## config.mk

```make
export PLATFORM = asap7
export DESIGN_NAME = rect_fill_engine
export DESIGN_NICKNAME = d
export VERILOG_FILES = /design/src/rtl/rect_fill_engine.sv
export SDC_FILE = /design/constraint.sdc
export NUM_CORES = 1
export LEC_CHECK = 0
export ABC_AREA = 1
export BUFFER_PORTS_ARGS = -buffer_cell BUFx2_ASAP7_75t_R
export CAP_MARGIN = 20
export CORE_UTILIZATION = 32
export CORNER = BC
export DETAILED_ROUTE_END_ITERATION = 8
export PLACE_DENSITY = 0.58
export SLEW_MARGIN = 20
export SYNTH_ARGS = -nofsm -noshare
export SYNTH_HDL_FRONTEND = slang
export SYNTH_SLANG_ARGS = --single-unit
```

## constraint.sdc

```tcl
# times in ps, capacitances in fF
create_clock -name Fast_Clock -period 640 [get_ports Fast_Clock]
set_clock_uncertainty 20 [all_clocks]
set_input_delay 0 -clock Fast_Clock [delete_from_list [all_inputs] [get_ports Fast_Clock]]
set_output_delay 0 -clock Fast_Clock [all_outputs]
set_load 2 [all_outputs]
```

## src/rtl/rect_fill_engine.sv

```systemverilog
// Rectangle fill engine: turns one fill command into a raster of pixel
// writes on the framebuffer draw port, with clipping, clear and abort.
module rect_fill_engine #(
  parameter int FB_WIDTH   = 160,
  parameter int FB_HEIGHT  = 120,
  parameter int COLOR_BITS = 9
) (
  input  logic                  Fast_Clock,
  input  logic                  Reset,
  input  logic                  Cmd_Valid,
  output logic                  Cmd_Ready,
  input  logic                  Cmd_Clear,
  input  logic [7:0]            Cmd_X0,
  input  logic [6:0]            Cmd_Y0,
  input  logic [7:0]            Cmd_W,
  input  logic [6:0]            Cmd_H,
  input  logic [COLOR_BITS-1:0] Cmd_Color,
  input  logic                  Abort,
  output logic                  Enable_Draw,
  output logic [31:0]           Draw_X,
  output logic [31:0]           Draw_Y,
  output logic [31:0]           Draw_Color,
  output logic                  Busy,
  output logic                  Done
);

  typedef enum logic [1:0] {
    IDLE = 2'd0,
    DRAW = 2'd1,
    DONE = 2'd2
  } state_t;

  localparam logic [8:0] FBW = 9'(FB_WIDTH);
  localparam logic [7:0] FBH = 8'(FB_HEIGHT);

  state_t                state_q, state_d;
  logic [7:0]            x_q, x_d;
  logic [6:0]            y_q, y_d;
  logic [7:0]            xs_q, xs_d;
  logic [7:0]            xe_q, xe_d;
  logic [6:0]            ye_q, ye_d;
  logic [COLOR_BITS-1:0] color_q, color_d;

  logic [8:0] x_sum, x_lim;
  logic [7:0] y_sum, y_lim;
  logic [7:0] cmd_xs, cmd_xe;
  logic [6:0] cmd_ys, cmd_ye;
  logic       cmd_empty;

  // Sums are one bit wider than the operands so clipping never overflows.
  always_comb begin
    x_sum     = {1'b0, Cmd_X0} + {1'b0, Cmd_W};
    y_sum     = {1'b0, Cmd_Y0} + {1'b0, Cmd_H};
    x_lim     = (x_sum > FBW) ? FBW : x_sum;
    y_lim     = (y_sum > FBH) ? FBH : y_sum;
    cmd_xs    = Cmd_X0;
    cmd_ys    = Cmd_Y0;
    cmd_xe    = 8'(x_lim - 9'd1);
    cmd_ye    = 7'(y_lim - 8'd1);
    cmd_empty = (Cmd_W == 8'd0) || (Cmd_H == 7'd0) ||
                ({1'b0, Cmd_X0} >= FBW) ||
                ({1'b0, Cmd_Y0} >= FBH);
    if (Cmd_Clear) begin
      cmd_xs    = 8'd0;
      cmd_ys    = 7'd0;
      cmd_xe    = 8'(FBW - 9'd1);
      cmd_ye    = 7'(FBH - 8'd1);
      cmd_empty = 1'b0;
    end
  end

  always_comb begin
    state_d = state_q;
    x_d     = x_q;
    y_d     = y_q;
    xs_d    = xs_q;
    xe_d    = xe_q;
    ye_d    = ye_q;
    color_d = color_q;
    unique case (state_q)
      IDLE: begin
        if (Cmd_Valid) begin
          color_d = Cmd_Color;
          if (cmd_empty) begin
            state_d = DONE;
          end else begin
            state_d = DRAW;
            xs_d    = cmd_xs;
            xe_d    = cmd_xe;
            ye_d    = cmd_ye;
            x_d     = cmd_xs;
            y_d     = cmd_ys;
          end
        end
      end
      DRAW: begin
        if (Abort) begin
          state_d = IDLE;
        end else if (x_q == xe_q) begin
          // Last pixel keeps the counters so they hold (xe,ye) afterwards.
          if (y_q == ye_q) begin
            state_d = DONE;
          end else begin
            x_d = xs_q;
            y_d = y_q + 7'd1;
          end
        end else begin
          x_d = x_q + 8'd1;
        end
      end
      DONE: state_d = IDLE;
      default: state_d = IDLE;
    endcase
  end

  always_ff @(posedge Fast_Clock or posedge Reset) begin
    if (Reset) begin
      state_q <= IDLE;
      x_q     <= '0;
      y_q     <= '0;
      xs_q    <= '0;
      xe_q    <= '0;
      ye_q    <= '0;
      color_q <= '0;
    end else begin
      state_q <= state_d;
      x_q     <= x_d;
      y_q     <= y_d;
      xs_q    <= xs_d;
      xe_q    <= xe_d;
      ye_q    <= ye_d;
      color_q <= color_d;
    end
  end

  assign Cmd_Ready   = (state_q == IDLE);
  assign Busy        = (state_q != IDLE);
  assign Done        = (state_q == DONE);
  assign Enable_Draw = (state_q == DRAW);
  assign Draw_X      = 32'(x_q);
  assign Draw_Y      = 32'(y_q);
  assign Draw_Color  = 32'(color_q);

endmodule

```

==> results_dict.tcl <==
set metrics [dict create \
    cts_num_sinks 49 \
    post-synth-top-area-fraction_pct 27.8 \
    global_route.usage.total_pct 6.78 \
    synth_top_cells_by_area "DFFASRHQNx1_ASAP7_75t_R (28%), BUFx2_ASAP7_75t_R (8.9%), NAND2x1_ASAP7_75t_R (8.8%), NOR2x1_ASAP7_75t_R (7.6%), XNOR2x2_ASAP7_75t_R (5.3%)" \
    net_switching_w 0.000294 \
    synth.yosys.warnings 1 \
    clock.fmax_ghz 2.94 \
    worst_setup_hold_path_clk_slew_ps 20 \
    fp.dieW_um 16.4 \
    setup-violations-final 0 \
    post_synthesis_mean_instance_area_um2 0.118 \
    synth.yosys.seq_area_share_pct 27.8 \
    pre_cts_slack_ps 320 \
    routed_wirelength_mm 1.48 \
    leak_pwr_nw 45.9 \
    routed_via_density 5.73 \
    grt_util_m4_pct 1.69 \
    cts_hold_repair.buffers 135 \
    gr-usage-m2_pct 14.7 \
    clock_power_share_pct 9.0 \
    grt_start_max_net_pins 50 \
    worstSetupPathType "flop to flop" \
    setup.worst_path.start_class "flop" \
    area_of_the_core_um2 206 \
    use_m3_pct 14.4 \
    cp_cell_sequence "AND3x1 > AND2x4 > INVx1 > AND2x2 > AOI21x1 > BUFx2" \
    grt_most_used_layer "M2" \
    wire_per_inst_um 1.61 \
    vias 5286 \
    finalSetupTns_ps 0 \
    cts_setup_buffers 0 \
    utilization_pct 41.1 \
    worst-slew-pin-transition_ps 167 \
    p_sw_share_pct 41.4 \
    drt-initial-drc-count 71 \
    areaGrowthSynthToFinish_pct 27.0 \
    cts_max_path_buffers 2 \
    pwr-share-comb_pct 61.4 \
    die_h_um 16.4 \
    slew_headroom_pct 47.8 \
    boundaryPins 144 \
    min-delay-path-class "input port to flop" \
    global_route.overflow_total 0 \
    finalHoldViolations 0 \
    globalplace.congestion 0.557 \
    dieArea_um2 271 \
    min_period_ps 340 \
    required_time_of_the_critical_path_ps 651 \
    worst_ep_arrival_time_ps 350 \
    critical-path-max-stage-delay_ps 87 \
    post-route-period-util_pct 53.1 \
    antenna_cells 0 \
    post_cts_resize_count 0 \
    syn-cell-area_um2 66.8 \
    cp_max_fanout 27 \
    status "finished, final reports clean" \
    port_buffers 71 \
    cp_slowest_cell "AND3x1_ASAP7_75t_R" \
    sequentialPowerShare_pct 29.6 \
    ant_nets 0 \
    ctsRootBufferMaster "BUFx4_ASAP7_75t_R" \
    clkLatencyLatePin_ps 43 \
    totalPowerFinal_w 0.000711 \
    first_pass_grt_wire_length_mm 2.38 \
    place_hpwl_mm 1.13 \
    nNetsFinal 862 \
    rsz0062_at_grt "no" \
    std_cell_rows 53 \
    remaining_drc_errors 0 \
    setup_ws_ps 300 \
    cts_made_buffers 5 \
    internal_power_w 0.000417 \
    synth_seq_cells 49 \
    end_kind "flop" \
    peakVddDrop_mv 1.68 \
    yosysTopAreaCell "DFFASRHQNx1_ASAP7_75t_R" \
    report.final.slew_viol_count 0 \
    cts_tree "built" \
    grt_pass1_vias 5139 \
    dr.pass1.iters 4 \
    fin_hold_ws_ps 0.524 \
    number_of_h_tree_levels 2 \
    synth_cells 566 \
    layout-drive-gt1-share_pct 38.1 \
    max_cap_violations 0 \
    floorplan.initialDensity_pct 32.4 \
    cellPowerDensity_nw_per_um2 8380 \
    synth.lib_cells_used.distinct 39 \
]
[power by group through the flow]
stage	Sequential, W	Combinational (W)	Clock (W)
after global placement	0.000213	0.000389	0
after floorplan	0.000206	0.000335	0
after detailed placement	0.000214	0.000389	0
after global routing	0.000213	0.000458	0.0000682
final	0.000210	0.000436	0.0000641
after CTS	0.000211	0.000437	0.0000648
[cell families after synthesis]
logic type | after synthesis | synth area share, %
simple gates | 196 | 27.3
buf+inv | 152 | 13.7
compound gates | 118 | 19.3
flops | 49 | 27.8
xor+xnor | 43 | 10.4
fa+ha+maj | 6 | 1.40
other cells | 2 | 0.131
[flip-flops by register name (all words and copies together) (netlist names)]
register  flops
xs_q          8
color_q       9
y_q           7
ye_q          7
xe_q          8
x_q           8
state_q       2
[cell usage after synthesis]
cell and count:
BUFx2_ASAP7_75t_R 82, INVx1_ASAP7_75t_R 67, NAND2x1_ASAP7_75t_R 67, NOR2x1_ASAP7_75t_R 58, DFFASRHQNx1_ASAP7_75t_R 49, AO21x1_ASAP7_75t_R 38
AOI21x1_ASAP7_75t_R 24, OAI21x1_ASAP7_75t_R 24, XNOR2x2_ASAP7_75t_R 22, AND2x2_ASAP7_75t_R 20, XOR2x2_ASAP7_75t_R 17, AND3x1_ASAP7_75t_R 15
OA21x2_ASAP7_75t_R 10, AOI22x1_ASAP7_75t_R 8, OR2x2_ASAP7_75t_R 7, AND4x1_ASAP7_75t_R 5, AO32x1_ASAP7_75t_R 5, NOR2x2_ASAP7_75t_R 5
AO22x1_ASAP7_75t_R 4, MAJx2_ASAP7_75t_R 4, NAND2x2_ASAP7_75t_R 4, OR4x1_ASAP7_75t_R 4, NAND3x1_ASAP7_75t_R 3, OR3x1_ASAP7_75t_R 3
AO221x1_ASAP7_75t_R 2, FAx1_ASAP7_75t_R 2, INVx2_ASAP7_75t_R 2, OR5x1_ASAP7_75t_R 2, XNOR2x1_ASAP7_75t_R 2, XOR2x1_ASAP7_75t_R 2
AND2x4_ASAP7_75t_R 1, AO21x2_ASAP7_75t_R 1, BUFx6f_ASAP7_75t_R 1, OA211x2_ASAP7_75t_R 1, OA22x2_ASAP7_75t_R 1, OR2x4_ASAP7_75t_R 1
OR3x4_ASAP7_75t_R 1, TIEHIx1_ASAP7_75t_R 1, TIELOx1_ASAP7_75t_R 1
[stage by stage]
step,cells,area (um^2)
after floorplan,685,72.0
after global placement,780,74.2
after detailed placement,780,74.2
after CTS,922,84.8
after global routing,922,84.8
final,922,84.8
[routing by layer]
metal	wire length [um]	up-vias
M1	-	2109
M2	540	2801
M3	748	279
M4	112	97
M5	79	0
M6	0	0
M7	0	-
[layout by cell type, fill, tap and decap left out, types with 2 or more instances in the layout]
cell                       n
OR3x1_ASAP7_75t_R          3
NOR2x1_ASAP7_75t_R        58
BUFx2_ASAP7_75t_R        207
AO221x1_ASAP7_75t_R        2
BUFx4_ASAP7_75t_R          5
NAND2x1_ASAP7_75t_R       67
INVx2_ASAP7_75t_R          2
XNOR2x1_ASAP7_75t_R        2
MAJx2_ASAP7_75t_R          4
XNOR2x2_ASAP7_75t_R       22
OR4x1_ASAP7_75t_R          4
AOI21x1_ASAP7_75t_R       24
AO22x1_ASAP7_75t_R         4
XOR2x2_ASAP7_75t_R        17
XOR2x1_ASAP7_75t_R         2
DFFASRHQNx1_ASAP7_75t_R   49
OAI21x1_ASAP7_75t_R       24
FAx1_ASAP7_75t_R           2
AND4x1_ASAP7_75t_R         5
AO21x1_ASAP7_75t_R        38
OR2x2_ASAP7_75t_R          7
AND3x1_ASAP7_75t_R        15
OA21x2_ASAP7_75t_R        10
NAND2x2_ASAP7_75t_R        4
OR5x1_ASAP7_75t_R          2
AND2x2_ASAP7_75t_R        20
TIELOx1_ASAP7_75t_R       72
AO32x1_ASAP7_75t_R         5
NAND3x1_ASAP7_75t_R        3
TIEHIx1_ASAP7_75t_R       49
NOR2x2_ASAP7_75t_R         5
INVx1_ASAP7_75t_R         67
AOI22x1_ASAP7_75t_R        8
[worst max-delay path, delay by kind of cell, from the launching register on]
family	cells	cell delay, ps
compound gates	1	9
buf+inv	2	74
flops	1	53
simple gates	3	162
[final timing paths]
| path | start | end | slack, ps | cells past startpoint |
|---|---|---|---|---|
| setup / recovery | state_q[1] | xe_q[1] | 300 | 6 |
| hold / removal | Cmd_W[6] | xe_q[3] | 0.5 | 5 |
| setup reg to reg | state_q[1] | xe_q[1] | 300 | 6 |
| hold reg to reg | xe_q[3] | xe_q[3] | 23 | 1 |
| max in group asynchronous | Reset | xs_q[6] | 569 | 6 |
| min in group asynchronous | Reset | y_q[5] | 2 | 6 |
[cell type report]
type | instances | area (um^2)
multi-input combinational | 363 | 39.0
clock buffer | 7 | 0.758
inverter | 69 | 3.05
tap | 106 | 3.09
tie | 121 | 5.29
sequential | 49 | 18.6
fill | 1154 | 121
timing repair buffer | 207 | 15.1
Note: power is estimated with default switching activity, not from simulation.
